This run uses the IHP SG13G2 PDK with a modified .lib file. The gates' delay, capacitance and power values were changed, so the results differ from those of the original IHP SG13G2. The other PDK files (.lef, .gds, wire RC) are unchanged.

[config.mk]
export PLATFORM = ihp-sg13g2
export DESIGN_NAME = uart_tx_sched
export DESIGN_NICKNAME = d
export VERILOG_FILES = /design/src/rtl/uart_tx_sched.sv
export SDC_FILE = /design/constraint.sdc
export NUM_CORES = 1
export LEC_CHECK = 0
export ABC_AREA = 1
export BUFFER_PORTS_ARGS = -buffer_cell sg13g2_buf_2
export CAP_MARGIN = 20
export CORE_MARGIN = 24
export CORE_UTILIZATION = 36
export DETAILED_ROUTE_END_ITERATION = 12
export LIB_FILES = /design/modified/sg13g2_stdcell_typ_1p20V_25C.lib
export SLEW_MARGIN = 20
export SYNTH_ARGS = -nofsm -noshare
export SYNTH_HDL_FRONTEND = slang
export SYNTH_SLANG_ARGS = --single-unit
[constraint.sdc]
create_clock -name clk -period 2.47 [get_ports clk]
set_clock_uncertainty 0.05 [all_clocks]
set_input_delay 0.494 -clock clk [delete_from_list [all_inputs] [get_ports clk]]
set_output_delay 0.494 -clock clk [all_outputs]
set_load 0.05 [all_outputs]
[src/rtl/uart_tx_sched.sv]
// Byte FIFO plus start-pulse sequencer feeding the UART_TX serializer.
// Each start_TX is held off until the previous byte's tx_active handshake completes.
module uart_tx_sched #(
  parameter int DEPTH_LOG2  = 4,
  parameter int ACT_TIMEOUT = 15
) (
  input  logic                  clk,
  input  logic                  reset_n,
  input  logic                  sync_reset,
  input  logic                  push,
  input  logic [7:0]            push_data,
  input  logic                  flush,
  input  logic                  clr_err,
  input  logic                  tx_active,
  output logic                  start_TX,
  output logic [7:0]            SBUF_in,
  output logic [DEPTH_LOG2:0]   level,
  output logic                  full,
  output logic                  empty,
  output logic                  busy,
  output logic                  ovf_err,
  output logic                  to_err
);

  localparam int DEPTH = 1 << DEPTH_LOG2;
  localparam logic [DEPTH_LOG2-1:0] PTR_ONE   = DEPTH_LOG2'(1);
  localparam logic [DEPTH_LOG2:0]   LVL_ONE   = (DEPTH_LOG2+1)'(1);
  localparam logic [DEPTH_LOG2:0]   DEPTH_LVL = (DEPTH_LOG2+1)'(DEPTH);
  localparam logic [7:0]            TIMEOUT_LOAD = 8'(ACT_TIMEOUT);

  typedef enum logic [1:0] {IDLE, START, WAIT_ACT, WAIT_DONE} state_t;

  state_t                 state_reg;
  logic [7:0]             mem [DEPTH];
  logic [DEPTH_LOG2-1:0]  wr_ptr_reg;
  logic [DEPTH_LOG2-1:0]  rd_ptr_reg;
  logic [DEPTH_LOG2:0]    level_reg;
  logic [7:0]             timer_reg;
  logic [7:0]             sbuf_reg;
  logic                   start_reg;
  logic                   ovf_reg;
  logic                   to_reg;

  logic pop;
  logic push_ok;
  logic ovf_set;
  logic to_set;

  assign empty = (level_reg == '0);
  assign full  = (level_reg == DEPTH_LVL);

  // A pop at full frees a slot in the same cycle, so a simultaneous push is accepted.
  assign pop     = (state_reg == IDLE) && !empty && !flush;
  assign push_ok = push && !flush && (!full || pop);
  assign ovf_set = push && !flush && full && !pop;
  assign to_set  = (state_reg == WAIT_ACT) && !tx_active && (timer_reg == '0);

  assign level    = level_reg;
  assign start_TX = start_reg;
  assign SBUF_in  = sbuf_reg;
  assign ovf_err  = ovf_reg;
  assign to_err   = to_reg;
  assign busy     = (state_reg != IDLE) || !empty;

  always_ff @(posedge clk) begin
    if (push_ok) mem[wr_ptr_reg] <= push_data;
  end

  always_ff @(posedge clk or negedge reset_n) begin
    if (!reset_n) begin
      wr_ptr_reg <= '0;
      rd_ptr_reg <= '0;
      level_reg  <= '0;
      ovf_reg    <= 1'b0;
    end else if (sync_reset) begin
      wr_ptr_reg <= '0;
      rd_ptr_reg <= '0;
      level_reg  <= '0;
      ovf_reg    <= 1'b0;
    end else begin
      if (flush) begin
        wr_ptr_reg <= '0;
        rd_ptr_reg <= '0;
        level_reg  <= '0;
      end else begin
        if (push_ok) wr_ptr_reg <= wr_ptr_reg + PTR_ONE;
        if (pop)     rd_ptr_reg <= rd_ptr_reg + PTR_ONE;
        case ({push_ok, pop})
          2'b10:   level_reg <= level_reg + LVL_ONE;
          2'b01:   level_reg <= level_reg - LVL_ONE;
          default: level_reg <= level_reg;
        endcase
      end
      ovf_reg <= ovf_set | (ovf_reg & ~clr_err);
    end
  end

  always_ff @(posedge clk or negedge reset_n) begin
    if (!reset_n) begin
      state_reg <= IDLE;
      timer_reg <= '0;
      sbuf_reg  <= '0;
      start_reg <= 1'b0;
      to_reg    <= 1'b0;
    end else if (sync_reset) begin
      state_reg <= IDLE;
      timer_reg <= '0;
      sbuf_reg  <= '0;
      start_reg <= 1'b0;
      to_reg    <= 1'b0;
    end else begin
      start_reg <= 1'b0;
      to_reg    <= to_set | (to_reg & ~clr_err);
      case (state_reg)
        IDLE: begin
          if (pop) begin
            sbuf_reg  <= mem[rd_ptr_reg];
            start_reg <= 1'b1;
            state_reg <= START;
          end
        end
        START: begin
          timer_reg <= TIMEOUT_LOAD;
          state_reg <= WAIT_ACT;
        end
        WAIT_ACT: begin
          if (tx_active)              state_reg <= WAIT_DONE;
          else if (timer_reg == '0)   state_reg <= IDLE;
          else                        timer_reg <= timer_reg - 8'd1;
        end
        WAIT_DONE: begin
          if (!tx_active) state_reg <= IDLE;
        end
        default: state_reg <= IDLE;
      endcase
    end
  end

endmodule

[ihp-sg13g2_excerpts/config.mk]
# Some lines of ihp-sg13g2/config.mk
# A value set with ?= is a default, which the design's own settings replace.
export DONT_USE_CELLS += \
sg13g2_lgcp_1 \
sg13g2_sighold \
sg13g2_slgcp_1 \
sg13g2_dfrbp_2
export MIN_ROUTING_LAYER    ?= Metal2
export MAX_ROUTING_LAYER    ?= Metal5
[ihp-sg13g2_excerpts/tech.lef]
# Some lines of ihp-sg13g2/lef/sg13g2_tech.lef
LAYER Metal1
  TYPE ROUTING ;
  DIRECTION HORIZONTAL ;
  PITCH 0.42 ;
  WIDTH 0.16 ;
END Metal1
LAYER Metal2
  TYPE ROUTING ;
  DIRECTION VERTICAL ;
  PITCH 0.48 ;
  WIDTH 0.20 ;
END Metal2
LAYER Metal3
  TYPE ROUTING ;
  DIRECTION HORIZONTAL ;
  PITCH 0.42 ;
  WIDTH 0.20 ;
END Metal3
LAYER Metal4
  TYPE ROUTING ;
  DIRECTION VERTICAL ;
  PITCH 0.48 ;
  WIDTH 0.20 ;
END Metal4
LAYER Metal5
  TYPE ROUTING ;
  DIRECTION HORIZONTAL ;
  PITCH 0.42 ;
  WIDTH 0.20 ;
END Metal5
# Some lines of ihp-sg13g2/lef/sg13g2_stdcell.lef
SITE CoreSite
  CLASS CORE ;
  SIZE 0.48 BY 3.78 ;
END CoreSite
[ihp-sg13g2_excerpts/setRC.tcl]
# Some lines of ihp-sg13g2/setRC.tcl
# kohm/um and pF/um, for estimates until the routed wires are extracted.
set_layer_rc -layer Metal2 -resistance 2.53519E-03 -capacitance 1.69121E-04
set_layer_rc -layer Metal3 -resistance 1.54329E-03 -capacitance 1.82832E-04
set_layer_rc -layer Metal4 -resistance 6.31424E-04 -capacitance 1.66454E-04
set_layer_rc -layer Metal5 -resistance 6.84051E-04 -capacitance 8.57431E-05
set_wire_rc -signal -resistance 2.07259E-03 -capacitance 1.73072E-04
set_wire_rc -clock -resistance 2.48603E-03 -capacitance 1.44812E-04
[ihp-sg13g2_excerpts/modified/cells.lib]
/* modified .lib (not the original values) */
/* An excerpt, not the whole library; the values are the modified ones that the flow read. It holds,
   for a selection of cell families, the type with the most instances after synthesis of the first
   run. Some cells of the worst setup path after synthesis of the first run are included. Delay
   tables are given for some arcs of that path, cut to the rows and columns near its slews and
   loads. Where several tables fit an arc's edges, the slowest sets its delay; tables that set no
   delay on this path are left out. The other tables are samples, cut to their first index points.
   Everything else is left out. */
/* /design/modified/sg13g2_stdcell_typ_1p20V_25C.lib (modified) */
library (sg13g2_stdcell_typ_1p20V_25C) {
  delay_model : table_lookup;
  capacitive_load_unit (1,pf);
  leakage_power_unit : "1pW";
  time_unit : "1ns";
  voltage_unit : "1V";
  input_threshold_pct_fall : 50;
  input_threshold_pct_rise : 50;
  nom_voltage : 1.2;
  output_threshold_pct_fall : 50;
  output_threshold_pct_rise : 50;
  slew_lower_threshold_pct_fall : 20;
  slew_lower_threshold_pct_rise : 20;
  slew_upper_threshold_pct_fall : 80;
  slew_upper_threshold_pct_rise : 80;
  power_lut_template (POWER_7x7ds1) {
    variable_1 : input_transition_time;
    variable_2 : total_output_net_capacitance;
  }
  lu_table_template (TIMING_DELAY_7x7ds1) {
    variable_1 : input_net_transition;
    variable_2 : total_output_net_capacitance;
  }
  power_lut_template (passive_POWER_7x1ds1) {
    variable_1 : input_transition_time;
  }
  cell (sg13g2_a21oi_1) {
    area : 9.072;
    cell_leakage_power : 58.3833;
    pin (Y) {
      direction : "output";
      function : "!((A1*A2)+B1)";
      max_capacitance : 0.3;
      timing () {
        related_pin : "A1";
        timing_sense : negative_unate;
        timing_type : combinational;
        cell_rise (TIMING_DELAY_7x7ds1) {
          index_1 ("0.0186, 0.0966, 0.174");
          index_2 ("0.001, 0.0234, 0.039");
          values ( \
            "0.0501939, 0.191212, 0.287548", \
            "0.0777331, 0.225943, 0.322732", \
            "0.0928082, 0.255144, 0.353164" \
          );
        }
      }
      internal_power () {
        related_pin : "B1";
        rise_power (POWER_7x7ds1) {
          index_1 ("0.0186, 0.0966");
          index_2 ("0.001, 0.0234, 0.039");
          values ( \
            "0.00229297, 0.00275047, 0.00270826", \
            "0.00223219, 0.00249601, 0.00254512" \
          );
        }
      }
    }
    pin (A1) {
      direction : "input";
      capacitance : 0.00355643;
      rise_capacitance : 0.00352339;
      fall_capacitance : 0.00358947;
    }
    pin (A2) {
      direction : "input";
      capacitance : 0.0035984;
      rise_capacitance : 0.00365307;
      fall_capacitance : 0.00354373;
    }
    pin (B1) {
      direction : "input";
      capacitance : 0.00339638;
      rise_capacitance : 0.00347958;
      fall_capacitance : 0.00331319;
    }
  }
  cell (sg13g2_and2_1) {
    area : 9.072;
    cell_leakage_power : 59.1723;
    pin (X) {
      direction : "output";
      function : "(A*B)";
      max_capacitance : 0.3;
      timing () {
        related_pin : "A";
        timing_sense : positive_unate;
        timing_type : combinational;
        cell_rise (TIMING_DELAY_7x7ds1) {
          index_1 ("0.0186, 0.0966, 0.174");
          index_2 ("0.001, 0.0234");
          values ( \
            "0.0576788, 0.117521", \
            "0.0856839, 0.146373", \
            "0.104062, 0.16547" \
          );
        }
      }
    }
    pin (A) {
      direction : "input";
      capacitance : 0.00236458;
      rise_capacitance : 0.00236626;
      fall_capacitance : 0.00236289;
    }
    pin (B) {
      direction : "input";
      capacitance : 0.00235859;
      rise_capacitance : 0.00240823;
      fall_capacitance : 0.00230895;
    }
  }
  cell (sg13g2_buf_1) {
    area : 7.2576;
    cell_leakage_power : 45.23;
    pin (X) {
      direction : "output";
      function : "A";
      max_capacitance : 0.3;
    }
    pin (A) {
      direction : "input";
      capacitance : 0.00255763;
      rise_capacitance : 0.00259078;
      fall_capacitance : 0.00252448;
    }
  }
  cell (sg13g2_buf_8) {
    area : 23.5872;
    pin (X) {
      direction : "output";
      function : "A";
      max_capacitance : 2.4;
      timing () {
        related_pin : "A";
        timing_sense : positive_unate;
        timing_type : combinational;
        cell_fall (TIMING_DELAY_7x7ds1) {
          index_1 ("0.0186, 0.0966");
          index_2 ("0.001, 0.1872");
          values ( \
            "0.0813226, 0.165873", \
            "0.129255, 0.215367" \
          );
        }
      }
    }
    pin (A) {
      direction : "input";
      capacitance : 0.00967933;
      rise_capacitance : 0.009841;
      fall_capacitance : 0.00951767;
    }
  }
  cell (sg13g2_dfrbpq_1) {
    area : 48.9888;
    cell_leakage_power : 408.413;
    pin (Q) {
      direction : "output";
      function : "IQ";
      max_capacitance : 0.3;
      timing () {
        related_pin : "CLK";
        timing_sense : non_unate;
        timing_type : rising_edge;
        cell_fall (TIMING_DELAY_7x7ds1) {
          index_1 ("0.0186, 0.0966, 0.174");
          index_2 ("0.039, 0.0648, 0.108");
          values ( \
            "0.375346, 0.463323, 0.610538", \
            "0.433669, 0.5216, 0.668582", \
            "0.472501, 0.560404, 0.707382" \
          );
        }
      }
    }
    pin (CLK) {
      direction : "input";
      capacitance : 0.00274198;
      rise_capacitance : 0.00293966;
      fall_capacitance : 0.00251136;
      internal_power () {
        rise_power (passive_POWER_7x1ds1) {
          index_1 ("0.0186, 0.0966");
          values ( \
            "0.0174539, 0.0168436" \
          );
        }
      }
    }
    pin (D) {
      direction : "input";
      capacitance : 0.00140542;
      rise_capacitance : 0.00139543;
      fall_capacitance : 0.00141542;
    }
    pin (RESET_B) {
      direction : "input";
      capacitance : 0.00503579;
      rise_capacitance : 0.00504562;
      fall_capacitance : 0.0050276;
    }
    ff (IQ,IQN) {
      clear : "RESET_B'";
      clocked_on : "CLK";
      next_state : "D";
    }
  }
  cell (sg13g2_inv_1) {
    area : 5.4432;
    cell_leakage_power : 56.7029;
    pin (Y) {
      direction : "output";
      function : "!(A)";
      max_capacitance : 0.3;
    }
    pin (A) {
      direction : "input";
      capacitance : 0.00352696;
      rise_capacitance : 0.00359062;
      fall_capacitance : 0.00346332;
    }
  }
  cell (sg13g2_inv_2) {
    area : 7.2576;
    pin (Y) {
      direction : "output";
      function : "!(A)";
      max_capacitance : 0.6;
      timing () {
        related_pin : "A";
        timing_sense : negative_unate;
        timing_type : combinational;
        cell_rise (TIMING_DELAY_7x7ds1) {
          index_1 ("0.0186, 0.0966, 0.174");
          index_2 ("0.001, 0.0468, 0.078");
          values ( \
            "0.0144843, 0.0682847, 0.103315", \
            "0.0272674, 0.10264, 0.139075", \
            "0.0334745, 0.129685, 0.170492" \
          );
        }
      }
    }
    pin (A) {
      direction : "input";
      capacitance : 0.0069801;
      rise_capacitance : 0.00710497;
      fall_capacitance : 0.00685522;
    }
  }
  cell (sg13g2_mux2_1) {
    area : 18.144;
    cell_leakage_power : 145.34;
    pin (X) {
      direction : "output";
      function : "(!S*A0)+(S*A1)";
      max_capacitance : 0.3;
      timing () {
        related_pin : "S";
        timing_sense : negative_unate;
        timing_type : combinational;
        when : "(A0 * !A1)";
        cell_fall (TIMING_DELAY_7x7ds1) {
          index_1 ("0.0186, 0.0966, 0.174");
          index_2 ("0.001, 0.0234");
          values ( \
            "0.117816, 0.173981", \
            "0.146193, 0.202297", \
            "0.164276, 0.22028" \
          );
        }
      }
      internal_power () {
        related_pin : "S";
        rise_power (POWER_7x7ds1) {
          index_1 ("0.0186, 0.0966");
          index_2 ("0.001, 0.0234");
          values ( \
            "0.0106198, 0.0110651", \
            "0.010513, 0.0109357" \
          );
        }
      }
    }
    pin (A0) {
      direction : "input";
      capacitance : 0.00269713;
      rise_capacitance : 0.00273832;
      fall_capacitance : 0.00265594;
    }
    pin (A1) {
      direction : "input";
      capacitance : 0.00279807;
      rise_capacitance : 0.00283909;
      fall_capacitance : 0.00275705;
    }
    pin (S) {
      direction : "input";
      capacitance : 0.0048988;
      rise_capacitance : 0.00494369;
      fall_capacitance : 0.00485391;
    }
  }
  cell (sg13g2_nand2_1) {
    area : 7.2576;
    cell_leakage_power : 58.4968;
    pin (Y) {
      direction : "output";
      function : "!(A*B)";
      max_capacitance : 0.3;
    }
    pin (A) {
      direction : "input";
      capacitance : 0.0032611;
      rise_capacitance : 0.00330823;
      fall_capacitance : 0.00321397;
    }
    pin (B) {
      direction : "input";
      capacitance : 0.00336528;
      rise_capacitance : 0.00349851;
      fall_capacitance : 0.00323203;
    }
  }
  cell (sg13g2_nand2_2) {
    area : 10.8864;
    pin (Y) {
      direction : "output";
      function : "!(A*B)";
      max_capacitance : 0.6;
      timing () {
        related_pin : "A";
        timing_sense : negative_unate;
        timing_type : combinational;
        cell_rise (TIMING_DELAY_7x7ds1) {
          index_1 ("0.0186, 0.0966");
          index_2 ("0.001, 0.0468");
          values ( \
            "0.031485, 0.133507", \
            "0.0600167, 0.199202" \
          );
        }
      }
    }
    pin (A) {
      direction : "input";
      capacitance : 0.00631853;
      rise_capacitance : 0.00642317;
      fall_capacitance : 0.0062139;
    }
    pin (B) {
      direction : "input";
      capacitance : 0.00645584;
      rise_capacitance : 0.00672611;
      fall_capacitance : 0.00618556;
    }
  }
  cell (sg13g2_nor2_1) {
    area : 7.2576;
    cell_leakage_power : 51.4126;
    pin (Y) {
      direction : "output";
      function : "!(A+B)";
      max_capacitance : 0.3;
      timing () {
        related_pin : "B";
        timing_sense : negative_unate;
        timing_type : combinational;
        cell_rise (TIMING_DELAY_7x7ds1) {
          index_1 ("0.0186, 0.0966");
          index_2 ("0.039, 0.0648");
          values ( \
            "0.345689, 0.544285", \
            "0.393131, 0.592492" \
          );
        }
      }
    }
    pin (A) {
      direction : "input";
      capacitance : 0.0026758;
      rise_capacitance : 0.00265072;
      fall_capacitance : 0.00270088;
    }
    pin (B) {
      direction : "input";
      capacitance : 0.00256877;
      rise_capacitance : 0.00263364;
      fall_capacitance : 0.0025039;
    }
  }
  cell (sg13g2_nor2_2) {
    area : 10.8864;
    pin (Y) {
      direction : "output";
      function : "!(A+B)";
      max_capacitance : 0.3;
      timing () {
        related_pin : "A";
        timing_sense : negative_unate;
        timing_type : combinational;
        cell_rise (TIMING_DELAY_7x7ds1) {
          index_1 ("0.0966, 0.174, 0.3294, 0.6408");
          index_2 ("0.001, 0.0234, 0.039");
          values ( \
            "0.0840557, 0.183443, 0.245288", \
            "0.0999511, 0.215378, 0.280831", \
            "0.118779, 0.265967, 0.341248", \
            "0.138762, 0.339895, 0.435672" \
          );
        }
      }
    }
    pin (A) {
      direction : "input";
      capacitance : 0.00510692;
      rise_capacitance : 0.00506669;
      fall_capacitance : 0.00514716;
    }
    pin (B) {
      direction : "input";
      capacitance : 0.0049318;
      rise_capacitance : 0.00506099;
      fall_capacitance : 0.00480261;
    }
  }
  cell (sg13g2_o21ai_1) {
    area : 9.072;
    cell_leakage_power : 108.91;
    pin (Y) {
      direction : "output";
      function : "!((A1+A2)*B1)";
      max_capacitance : 0.3;
      timing () {
        related_pin : "A1";
        timing_sense : negative_unate;
        timing_type : combinational;
        cell_rise (TIMING_DELAY_7x7ds1) {
          index_1 ("0.0186, 0.0966, 0.174");
          index_2 ("0.001, 0.0234");
          values ( \
            "0.0929097, 0.310842", \
            "0.132534, 0.355884", \
            "0.158299, 0.394433" \
          );
        }
      }
    }
    pin (A1) {
      direction : "input";
      capacitance : 0.00357384;
      rise_capacitance : 0.00367203;
      fall_capacitance : 0.00347566;
    }
    pin (A2) {
      direction : "input";
      capacitance : 0.00354104;
      rise_capacitance : 0.00373919;
      fall_capacitance : 0.00334288;
    }
    pin (B1) {
      direction : "input";
      capacitance : 0.00340221;
      rise_capacitance : 0.0034976;
      fall_capacitance : 0.00330682;
    }
  }
  cell (sg13g2_tiehi) {
    area : 7.2576;
    cell_leakage_power : 37.743;
    pin (L_HI) {
      direction : "output";
      function : "1";
    }
  }
  cell (sg13g2_xnor2_1) {
    area : 14.5152;
    cell_leakage_power : 130.494;
    pin (Y) {
      direction : "output";
      function : "!(A^B)";
      max_capacitance : 0.3;
      timing () {
        related_pin : "A";
        timing_sense : non_unate;
        timing_type : combinational;
        cell_rise (TIMING_DELAY_7x7ds1) {
          index_1 ("0.0186, 0.0966");
          index_2 ("0.001, 0.0234");
          values ( \
            "0.0815942, 0.279622", \
            "0.122907, 0.327875" \
          );
        }
      }
    }
    pin (A) {
      direction : "input";
      capacitance : 0.00730833;
      rise_capacitance : 0.00735147;
      fall_capacitance : 0.00726518;
    }
    pin (B) {
      direction : "input";
      capacitance : 0.0066148;
      rise_capacitance : 0.00664249;
      fall_capacitance : 0.00658711;
    }
  }
}
(results with the modified .lib)
### Cells and area after synthesis of the first run, for the excerpt's cell types

Cells by type:

| cell type | count | total area (sq um) |
|---|---|---|
| dfrbpq_1 | 162 | 7936.2 |
| inv_1 | 142 | 772.9 |
| a21oi_1 | 129 | 1170.3 |
| nor2_1 | 127 | 921.7 |
| mux2_1 | 70 | 1270.1 |
| o21ai_1 | 34 | 308.4 |
| buf_1 | 33 | 239.5 |
| nand2_1 | 29 | 210.5 |
| nor2_2 | 13 | 141.5 |
| nand2_2 | 10 | 108.9 |
| and2_1 | 6 | 54.4 |
| buf_8 | 3 | 70.8 |
| inv_2 | 2 | 14.5 |
| xnor2_1 | 1 | 14.5 |
| tiehi | 1 | 7.3 |
| other types (14) | 101 | 1212.9 |
| total | 863 | 14454.4 |

### Worst setup path after synthesis of the first run, arc by arc

Ideal clock, no wire load.

| start of the path | value |
|---|---|
| path type | register to register |
| clock arrival at the launching flip-flop | 0.0000 ns |

Arc by arc:

| cell type | pins | edge in and out | slew at the input (ns) | fanout | load capacitance (pF) | cell delay (ns) | arrival at the output (ns) |
|---|---|---|---|---|---|---|---|
| dfrbpq_1 | CLK -> Q | rise -> fall | 0.0000 | 4 | 0.0613 | 0.4375 | 0.4375 |
| nor2_2 | A -> Y | fall -> rise | 0.2951 | 2 | 0.0059 | 0.1451 | 0.5827 |
| nand2_1 | B -> Y | rise -> fall | 0.1166 | 2 | 0.0052 | 0.1293 | 0.7120 |
| nor2_1 | B -> Y | fall -> rise | 0.0898 | 3 | 0.0550 | 0.5126 | 1.2246 |
| nor2b_2 | B_N -> Y | rise -> rise | 0.6182 | 2 | 0.0087 | 0.3355 | 1.5601 |
| nor2_2 | B -> Y | rise -> fall | 0.0890 | 2 | 0.0094 | 0.0725 | 1.6326 |
| inv_2 | A -> Y | fall -> rise | 0.0474 | 3 | 0.0152 | 0.0383 | 1.6709 |
| nor2_2 | B -> Y | rise -> fall | 0.0346 | 3 | 0.0118 | 0.0525 | 1.7234 |
| inv_2 | A -> Y | fall -> rise | 0.0431 | 4 | 0.0202 | 0.0439 | 1.7674 |
| nor2_2 | B -> Y | rise -> fall | 0.0419 | 1 | 0.0095 | 0.0514 | 1.8187 |
| buf_8 | A -> X | fall -> fall | 0.0472 | 7 | 0.0286 | 0.1116 | 1.9303 |
| nand2_2 | A -> Y | fall -> rise | 0.0351 | 5 | 0.0158 | 0.0730 | 2.0032 |
| buf_4 | A -> X | rise -> rise | 0.0818 | 10 | 0.0432 | 0.1800 | 2.1833 |
| mux2_1 | S -> X | rise -> fall | 0.0786 | 1 | 0.0014 | 0.1407 | 2.3240 |

| at the end point | value |
|---|---|
| data arrival time | 2.3240 ns |
| data required time | 2.2340 ns |
| setup slack | -0.0900 ns |

(results with the modified .lib)
==> summary.md, run 1 <==
| Metric | Value |
|---|---|
| #FFs+latches synth | 162 |
| H-tree lvl count | 5 |
| Top cell type by total area after synthesis | dfrbpq_1 |
| Die X | 248.4 um |
| CP max FO | 8 |
| Placed wire-length estimate | 21080 um |
| ANT cells | 0 |
| Placer Congestion | 0.5042 |
| Most instantiated cells after synthesis | dfrbpq_1 (162), inv_1 (142), a21oi_1 (129), nor2_1 (127), mux2_1 (70) |
| GRT Metal4 Usage | 0 |
| Root Buffer | buf_8 |
| Drt initial violations | 271 |
| Seq/Total Area, Yosys | 0.5491 |
| Leakage power | 946.5 nW |
| Area Overhead vs Synth | 20.31% |
| Rows | 52 |
| Crit path time final | 2272 ps |
| Tapcells | 0 |
| CTS tree | done |
| GRT Max-Usage Layer | Metal2 |
| IO Pins | 34 |
| Post-route ant nets | 0 |
| Antenna violations before repair | 0 |
| Peak Freq | 440.2 MHz |
| Rel. slew slack | 0.7946 |
| Worst Path Required | 2770 ps |
| Buffers on Ports | 33 |
| Metal3 Use GR | 0.1062 |
| Cells after DPL | 1056 |
| Number of global-route vias before repair | 6523 |
| Status | finished with violations |
| Post-synth top area share | 0.5491 |
| GR Overflow Total | 0 |
| Crit path kind | reg2reg |
| Core footprint | 39340 um2 |
| Initial core utilization | 0.3674 |
| First-pass GRT wire length | 43460 um |
| MaxCap Viol Count | 0 |
| Final critical-path share of the clock period | 0.9197 |
| Synth Area per Inst | 16.75 um2 |
| Least-Margin Pin Slew | 515.1 ps |
| Worst-skew pair later-pin latency | 540 ps |
| Share of post-route cells with drive strength above 1 | 0.1210 |
| Setup tns final | 0 ps |
| Max FFs per register | 128 |
| TritonCTS Sinks | 162 |
| Crit. End Element | register |
| Unique masters post-synth | 29 |
| Largest net degree at the start of global routing | 17 |
| CTS max path bufs | 3 |
| CTS Buf Count | 49 |
| Hold Crit Class | in2reg |
| Slew Viols, Final | 0 |
| Final hold violations | 0 |
| Ys flop type | dfrbpq_1 |
| GRT Total Usage | 0.06121 |
| Max-fanout violation count | 1 |
| Syn Inst Count | 863 |
| Detailed Route WL | 27720 um |
| Reg clk slew, reported paths | 40 ps |
| Via density | 5.584 |
| Die area | 61700 um2 |
| Worst hold margin | 145.5 ps |
| DP Area | 15860 um2 |
| Arrival time worst endpoint | 2570 ps |
| Unrepaired setup endpoints after global routing | no |
| DRT Pass-1 Iters | 4 |
| Final instance area | 17390 um2 |
| Pwr/cell area | 541.8 nW/um2 |
| Post-route non-filler standard cell count | 1107 |
| Yosys warning total | 1 |
| Fin nets | 1122 |
| Area contributors post-synth | dfrbpq_1 (55%), mux2_1 (8.8%), a21oi_1 (8.1%) |
| Violated checks | max-fanout violations |
| DR WL/cell | 25.04 um |
| Startpoint types | register |
| Max VDD drop | 0.007298 V |
| Count leader, synth | dfrbpq_1 |
| Metal2 usage | 0.1419 |
| Die Y | 248.4 um |
| Syn Std Cell Area | 14460 um2 |
| Residual DRC | 0 |
| Routed via count | 6181 |
| Final setup vio count | 0 |
| CTS Hold Buffers Added | 0 |
==> path summary, 6_finish.rpt <==
check                                     start                   endpoint  slack (ps)  cells past startpoint
max                        level[1]$_DFFE_PN0P_       mem[12][3]$_DFFE_PP_         200                     11
min                                push_data[5]        mem[5][5]$_DFFE_PP_         150                      2
max reg2reg                level[1]$_DFFE_PN0P_       mem[12][3]$_DFFE_PP_         200                     11
min reg2reg                 mem[0][2]$_DFFE_PP_        mem[0][2]$_DFFE_PP_         350                      2
max in group asynchronous               reset_n  wr_ptr_reg[1]$_DFFE_PN0P_        1500                      3
min in group asynchronous               reset_n   timer_reg[7]$_DFFE_PN0P_         240                      1
==> metal layers <==
| layer | share of wire | vias to the layer above | routed length, um |
|---|---|---|---|
| Metal1 | - | 3319 | - |
| Metal2 | 0.49 | 2767 | 13710 |
| Metal3 | 0.48 | 93 | 13420 |
| Metal4 | 0.021 | 2 | 585 |
| Metal5 | 0.000036 | - | 1 |
==> metrics by stage <==
| stage | total power, W | utilization | worst slack [ps] |
|---|---|---|---|
| floorplan | 0.006291 | - | 122.3 |
| global placement | 0.006466 | 0.4031 | 172.8 |
| detailed placement | 0.006479 | 0.4031 | 117.3 |
| CTS | 0.009450 | 0.4418 | 113.1 |
| global route | 0.009673 | 0.4420 | 18.09 |
| finish | 0.009423 | 0.4420 | 198.3 |
==> kinds of logic (layout without fill, tap and decap cells) <==
logic type,Yosys count,count (layout),share of synthesized area
xor+xnor,1,1,0.001004
mux,70,70,0.08787
flops,162,162,0.5491
compound gates,213,213,0.1460
other cells,1,128,0.0005021
buf+inv,196,313,0.09013
simple gates,220,220,0.1254
==> power by group <==
part / switching [W] / total [W] / internal, W
clock network: 0.000911 / 0.00300 / 0.00209
logic: 0.000414 / 0.000614 / 0.000200
registers: 0.0000625 / 0.00581 / 0.00575
total: 0.00139 / 0.00942 / 0.00803
==> cell type report <==
type,count,area (um2)
Tie cell,128,929.0
Fill cell,2376,21950
Sequential cell,162,7938
Clock buffer,51,1522
Timing Repair Buffer,118,994.3
Multi-Input combinational cell,504,5220
Inverter,144,787.5
==> timing repair <==
action,4_1_cts,5_1_grt
resized for setup,0,3
setup endpoints to repair,0,5
setup buffers,0,0
==> critical path, cell delays in order, from the launching register on <==
cell and delay, ps:
dfrbpq_1 360, nor2_2 90, nand2_1 110, nor2_2 90, nor2b_2 140, nor2_2 110, inv_2 50, nor3_2 270
nand2_2 370, buf_1 280, nor2_1 130, a21oi_1 50
==> cell usage in the layout (no fill, tap or decap), types with 4 or more instances in the layout <==
cell / n
a21oi_1: 129
a221oi_1: 23
a22oi_1: 25
and2_1: 6
buf_1: 70
buf_16: 16
buf_2: 44
buf_4: 4
buf_8: 35
dfrbpq_1: 161
inv_1: 142
mux2_1: 70
nand2_1: 29
nand2_2: 10
nand3_1: 7
nor2_1: 126
nor2_2: 14
nor2b_1: 7
nor3_1: 8
nor3_2: 6
o21ai_1: 34
tiehi: 128
Power figures use the tool's default switching activity.
==> run 2, diff against run 1 <==
--- a/constraint.sdc
+++ b/constraint.sdc
@@ -4,2 +4,2 @@
 set_output_delay 0.494 -clock clk [all_outputs]
-set_load 0.05 [all_outputs]
+set_load 0.02 [all_outputs]
(results with the modified .lib)
==> run 2 against run 1 <==
Effect of this change:
- the flow still finishes with violations (max-fanout violations)
- sequential share of layout area decreased by 0.14 points
- sequential power about the same
- non-clock buffer count increased by 5
- power shrank 0.46%
- largest cell class unchanged
==> summary.md, run 2 (same netlist as run 1, synthesis figures left out) <==
| Metric | Value |
|---|---|
| GRT Total Usage | 0.05995 (-0.001256) |
| DRT Pass-1 Iters | 4 (unchanged) |
| R2R cell count | 13 (+2) |
| Via density | 5.562 (-0.39%) |
| Root Buffer | buf_8 |
| Core footprint | 39340 um2 (unchanged) |
| Final setup vio count | 0 (unchanged) |
| Fin nets | 1127 (+0.45%) |
| CP max FO | 7 (-1) |
| Final hold violations | 0 (unchanged) |
| Wl on Metal2 | 13550 um (-1.2%) |
| Worst-skew pair later-pin latency | 540 ps (about the same) |
| Worst Hold Path Cells | 2 (unchanged) |
| Max-fanout violation count | 1 (unchanged) |
| Largest net degree at the start of global routing | 17 (unchanged) |
| R2r setup slk | 210 ps (+20 ps) |
| Setup tns final | 0 ps (unchanged) |
| Arrival time worst endpoint | 2560 ps (about the same) |
| ANT cells | 0 (unchanged) |
| Area Overhead vs Synth | 20.66% |
| Post-route non-filler standard cell count | 1112 (+0.45%) |
| Internal power | 0.008031 W (about the same) |
| Die area | 61700 um2 (unchanged) |
| DR WL Metal3 | 12870 um (-4.1%) |
| Reg clk slew, reported paths | 40 ps (about the same) |
| Detailed Route WL | 27330 um (-1.4%) |
| Crit. End Element | register |
| Worst Path Required | 2770 ps (about the same) |
| GR Overflow Total | 0 (unchanged) |
| Sw Pwr | 0.001348 W (-2.9%) |
| Rows | 52 (unchanged) |
| Switching Share | 0.1437 (-0.003633) |
| Least-Margin Pin Slew | 525.8 ps (+10.64 ps) |
| Buffers on Ports | 33 (unchanged) |
| Share of post-route cells with drive strength above 1 | 0.1196 (-0.001444) |
| Residual DRC | 0 (unchanged) |
| Min-Delay Startpoint | sync_reset |
| Crit path time final | 2255 ps (-16.56 ps) |
| MaxCap Viol Count | 0 (unchanged) |
| Placed wire-length estimate | 20900 um (-0.83%) |
| Number of global-route vias before repair | 6630 (+1.6%) |
| Capturing point of the worst reg2reg path | mem[15][7]$_DFFE_PP_ |
| Tapcells | 0 (unchanged) |
| Leakage power | 948.0 nW (+0.16%) |
| Final critical-path share of the clock period | 0.9130 (-0.006703) |
| CTS Buf Count | 49 (unchanged) |
| Highest-count cells in the layout ignoring fill and taps | dfrbpq_1 (162), inv_1 (142), a21oi_1 (129) |
| Violated checks | max-fanout violations |
| Register share of total power | 0.619 (+0.002) |
| Die X | 248.4 um (unchanged) |
| First-pass GRT wire length | 43010 um (-1.0%) |
| Hold EP | ovf_err$_DFF_PN0_ |
| Placer Congestion | 0.5041 (about the same) |
| Logic pwr share | 0.062 (-0.003) |
| Rel. slew slack | 0.7903 (-0.004243) |
| H-tree lvl count | 5 (unchanged) |
| IO Pins | 34 (unchanged) |
| Routed via count | 6185 (+0.065%) |
| Initial core utilization | 0.3674 (unchanged) |
| Hold Crit Class | in2reg |
| Max FFs per register | 128 (unchanged) |
| Max VDD drop | 0.005578 V (-24%) |
| Crit path kind | reg2reg |
| CTS tree | done |
| Setup crit start | level[1]$_DFFE_PN0P_ |
| Status | finished with violations |
| DR WL/cell | 24.58 um (-1.9%) |
| Antenna violations before repair | 0 (unchanged) |
| Post-route ant nets | 0 (unchanged) |
| Unrepaired setup endpoints after global routing | no |
| Die Y | 248.4 um (unchanged) |
| CTS max path bufs | 3 (unchanged) |
| Slew Viols, Final | 0 (unchanged) |
| Peak Freq | 443.4 MHz (+0.73%) |
| Metal4 wire length | 905 um (+55%) |
| Startpoint types | register |
| Fin util | 0.4433 (+0.001291) |
| Clock power share | 0.319 (about the same) |
| Reg-to-Reg Start | level[1]$_DFFE_PN0P_ |
| Pwr/cell area | 537.8 nW/um2 (-0.75%) |
| Drt initial violations | 278 (+2.6%) |
| Cells after DPL | 1059 (+0.28%) |
| Commonest non-fill, non-tap cell in the layout | dfrbpq_1 |
| TritonCTS Sinks | 162 (unchanged) |
## run 2: metal layers
layer | vias up | share of wire | track usage
Metal1 | 3333 | - | -
Metal2 | 2747 | 0.50 | 0.1372
Metal3 | 105 | 0.47 | 0.1032
Metal4 | 0 | 0.033 | 0.002875
Metal5 | - | 0 | 0
## run 2: power groups by stage
| stage | clock (W) | sequential (W) | combinational (W) |
|---|---|---|---|
| floorplan | 0 | 0.00586 | 0.000396 |
| global placement | 0 | 0.00586 | 0.000567 |
| detailed placement | 0 | 0.00586 | 0.000575 |
| CTS | 0.00302 | 0.00580 | 0.000578 |
| global route | 0.00316 | 0.00581 | 0.000663 |
| finish | 0.00299 | 0.00581 | 0.000578 |
## run 2: layout make-up
cell class,count,area [um2]
Fill cell,2334,21900
Timing Repair Buffer,123,1051
Multi-Input combinational cell,504,5216
Tie cell,128,929.0
Inverter,144,787.5
Sequential cell,162,7936
Clock buffer,51,1522
## run 2: worst max path at each step
stage                          endpoint  cells past startpoint  slack [ps]
2_1_floorplan      mem[15][4]$_DFFE_PP_                     15         340
3_3_place_gp   timer_reg[2]$_DFFE_PN0P_                     17         240
3_5_place_dp       mem[15][1]$_DFFE_PP_                     12         200
4_1_cts        timer_reg[3]$_DFFE_PN0P_                     17         210
5_1_grt        timer_reg[3]$_DFFE_PN0P_                     17          20
6_report           mem[15][7]$_DFFE_PP_                     13         210
## run 2: critical path: stages (launching register included)
cell      delay (ps)
dfrbpq_1         370
nor2_2            90
and3_1           120
nor3_2           140
nor2b_2           90
nor2_2           120
inv_2             50
nor2_2           110
inv_2             70
nor2_2           210
nand2_2          280
buf_2            220
nor2_1           100
a21oi_1           50
## run 2: stage by stage
stage	area, um2	worst slack (ps)	total power [W]	hold WS (ps)
floorplan	15380	335.7	0.006252	316.2
global placement	15880	238.9	0.006425	327.4
detailed placement	15880	201.7	0.006437	331.1
CTS	17400	210.6	0.009406	151.9
global route	17440	20.02	0.009634	104.5
finish	17440	214.9	0.009379	168.9
## run 2: repair_timing
item,4_1_cts,5_1_grt
hold buffers,0,0
setup endpoints to repair,0,5
gates resized for setup,0,2
setup buffers,0,2
==> run 3, diff against run 2 <==
- CORE_MARGIN: 24 -> 25
(results with the modified .lib)
==> run 3 against run 2 <==
Effect of this change:
- the run still ends with max-fanout violations unresolved
- clock power is essentially flat
- die area grew 1.6%
- critical path depth is the same
- worst hold slack gained 23 ps
- count of clock-buffer cells in the layout is the same
- power is essentially flat
- flip-flop and latch count is the same
- global-route usage grew 0.099 points
- via count grew 1.1%
- sequential power is essentially flat
- cell area shrank 0.29%
- critical path type unchanged
==> summary.md, run 3 (same netlist as run 1, synthesis figures left out) <==
| Metric | Value |
|---|---|
| Status | finished with violations |
| Violated checks | max-fanout violations |
| Min-Delay Startpoint | sync_reset |
| MaxCap Viol Count | 0 (unchanged) |
| CTS tree | done |
| Startpoint types | register |
| Reg-to-Reg Start | state_reg[0]$_DFFE_PN0P_ |
| H-tree lvl count | 5 (unchanged) |
| Max-fanout violation count | 1 (unchanged) |
| GRT Metal4 Usage | 0.001598 (-0.001277) |
| ANT cells | 0 (unchanged) |
| Area Overhead vs Synth | 20.31% |
| Fin nets | 1128 (+0.089%) |
| Die X | 250.4 um (+0.81%) |
| Worst hold margin | 191.7 ps (+22.80 ps) |
| Arrival time worst endpoint | 2520 ps (-40 ps) |
| Placer Congestion | 0.4969 (-1.4%) |
| Hold Crit Class | in2reg |
| Internal power | 0.008032 W (about the same) |
| Least-Margin Pin Slew | 527.2 ps (+1.441 ps) |
| Antenna violations before repair | 0 (unchanged) |
| Clock power share | 0.318 (about the same) |
| Metal3 Use GR | 0.1026 (-0.0006375) |
| Reg clk slew, reported paths | 30 ps (about the same) |
| R2R cell count | 13 (unchanged) |
| Peak Freq | 448.2 MHz (+1.1%) |
| Residual DRC | 0 (unchanged) |
| Final hold violations | 0 (unchanged) |
| TritonCTS Sinks | 162 (unchanged) |
| Crit path time final | 2231 ps (-23.77 ps) |
| Register share of total power | 0.620 (about the same) |
| Core footprint | 39250 um2 (-0.24%) |
| Fin util | 0.4431 (about the same) |
| Metal4 wire length | 870 um (-3.9%) |
| Worst-skew pair later-pin latency | 530 ps (about the same) |
| Crit path max-delay cell type | dfrbpq_1 |
| Pwr/cell area | 539.1 nW/um2 (+0.25%) |
| DR WL Metal3 | 12930 um (+0.47%) |
| Max FFs per register | 128 (unchanged) |
| Wl on Metal2 | 13960 um (+3.0%) |
| Crit path kind | reg2reg |
| Final critical-path share of the clock period | 0.9034 (-0.009625) |
| Number of global-route vias before repair | 6539 (-1.4%) |
| Sequential Area | 7938 um2 (about the same) |
| Rel. slew slack | 0.7897 (about the same) |
| Post-CTS Setup Inserts | 0 (unchanged) |
| Largest net degree at the start of global routing | 17 (unchanged) |
| IO Pins | 34 (unchanged) |
| CTS Buf Count | 49 (unchanged) |
| DR WL/cell | 24.94 um (+1.5%) |
| Root Buffer | buf_8 |
| Initial core utilization | 0.3683 (+0.0008832) |
| Commonest non-fill, non-tap cell in the layout | dfrbpq_1 |
| Capturing point of the worst reg2reg path | mem[15][6]$_DFFE_PP_ |
| Via density | 5.619 (+1.0%) |
| Buffers on Ports | 33 (unchanged) |
| Switching Share | 0.1432 (-0.0004824) |
| Tapcells | 0 (unchanged) |
| Crit. End Element | register |
| Cts repair resizes | 0 (unchanged) |
| Max VDD drop | 0.007659 V (+37%) |
| R2r setup slk | 240 ps (+20 ps) |
| Total Power | 0.009376 W (about the same) |
| Share of post-route cells with drive strength above 1 | 0.1168 (-0.002803) |
| Final setup vio count | 0 (unchanged) |
| Drt initial violations | 283 (+1.8%) |
| Multi-input gate area | 5216 um2 (unchanged) |
| Highest-count cells in the layout ignoring fill and taps | dfrbpq_1 (161), inv_1 (142), a21oi_1 (129) |
| Rows | 52 (unchanged) |
| Hold EP | ovf_err$_DFF_PN0_ |
| Detailed Route WL | 27760 um (+1.6%) |
| Sw Pwr | 0.001343 W (-0.37%) |
| Metal2 usage | 0.1437 (+0.006534) |
| DRT Pass-1 Iters | 4 (unchanged) |
| CTS Hold Buffers Added | 0 (unchanged) |
| Placed wire-length estimate | 21130 um (+1.1%) |
| Crit-path cells | nor2_2 > inv_1 > nor3_2 > nor2b_2 > nor2_2 > inv_2 > nor2_2 > inv_2 > nor2_2 > nand2_2 > buf_2 > nor2_2 > a21oi_1 |
| CTS max path bufs | 3 (unchanged) |
| Worst Path Required | 2760 ps (about the same) |
| CP max FO | 7 (unchanged) |
| Worst Hold Path Cells | 2 (unchanged) |
| Leakage power | 946.1 nW (-0.20%) |
| Routed via count | 6254 (+1.1%) |
| Post-route ant nets | 0 (unchanged) |
| CP max stage delay | 320 ps (-50 ps) |
| Fill cells | 2349 (+0.64%) |
| Die area | 62690 um2 (+1.6%) |
| Logic pwr share | 0.062 (about the same) |
| Crit-path most repeated cell | nor2_2 |
| GR Overflow Total | 0 (unchanged) |
| GRT Total Usage | 0.06094 (+0.0009916) |
| GRT Max-Usage Layer | Metal2 |
| First-pass GRT wire length | 43650 um (+1.5%) |
| Slew Viols, Final | 0 (unchanged) |
| Die Y | 250.4 um (+0.81%) |
[run 3: cell count changes in the layout (fill, tap and decap cells not counted), sizes merged]
cell	change
buf	+1
[run 3: worst max path at each step]
stage	from	to	slack (ps)
6_report	state_reg[0]$_DFFE_PN0P_	mem[15][6]$_DFFE_PP_	240
5_1_grt	timer_reg[0]$_DFFE_PN0P_	timer_reg[3]$_DFFE_PN0P_	-0.6
4_1_cts	rd_ptr_reg[0]$_DFFE_PN0P_	SBUF_in[3]$_DFFE_PN0P_	110
3_5_place_dp	rd_ptr_reg[0]$_DFFE_PN0P_	SBUF_in[3]$_DFFE_PN0P_	120
3_3_place_gp	rd_ptr_reg[0]$_DFFE_PN0P_	SBUF_in[0]$_DFFE_PN0P_	150
2_1_floorplan	level[2]$_DFFE_PN0P_	mem[15][4]$_DFFE_PP_	340
[run 3: power by group through the flow]
stage | Combinational (W) | Clock [W] | Sequential [W]
global placement | 0.000571 | 0 | 0.00586
detailed placement | 0.000582 | 0 | 0.00586
CTS | 0.000586 | 0.00301 | 0.00581
floorplan | 0.000396 | 0 | 0.00586
global route | 0.000663 | 0.00314 | 0.00582
finish | 0.000586 | 0.00298 | 0.00581
[run 3: per-stage QoR]
| step | cell area (um2) | std cells | worst slack, ps | TNS [ps] |
|---|---|---|---|---|
| 2_1_floorplan | 15380 | 990 | 335.7 | 0 |
| 3_3_place_gp | 15860 | 1062 | 152.7 | 0 |
| 3_5_place_dp | 15860 | 1062 | 117.2 | 0 |
| 4_1_cts | 17380 | 1113 | 108.8 | 0 |
| 5_1_grt | 17390 | 1113 | -0.6377 | -0.6377 |
| 6_report | 17390 | 1113 | 238.7 | 0 |
[run 3: layer usage]
layer | vias to the layer above | part of all wire
Metal4 | 2 | 0.031
Metal2 | 2785 | 0.50
Metal5 | - | 0.00014
Metal3 | 123 | 0.47
Metal1 | 3344 | -
[run 3: worst max-delay path, delay by kind of cell, from the launching register on]
kind,cells,cell delay (ps)
compound gates,1,40
buf+inv,4,420
flops,1,320
simple gates,8,1220
[run 3: cell type report]
cell class	instances	area share
clock buffer	51	0.08753
sequential	162	0.4564
inverter	144	0.04528
timing repair buffer	124	0.05738
multi-input combinational	504	0.2999
tie	128	0.05342
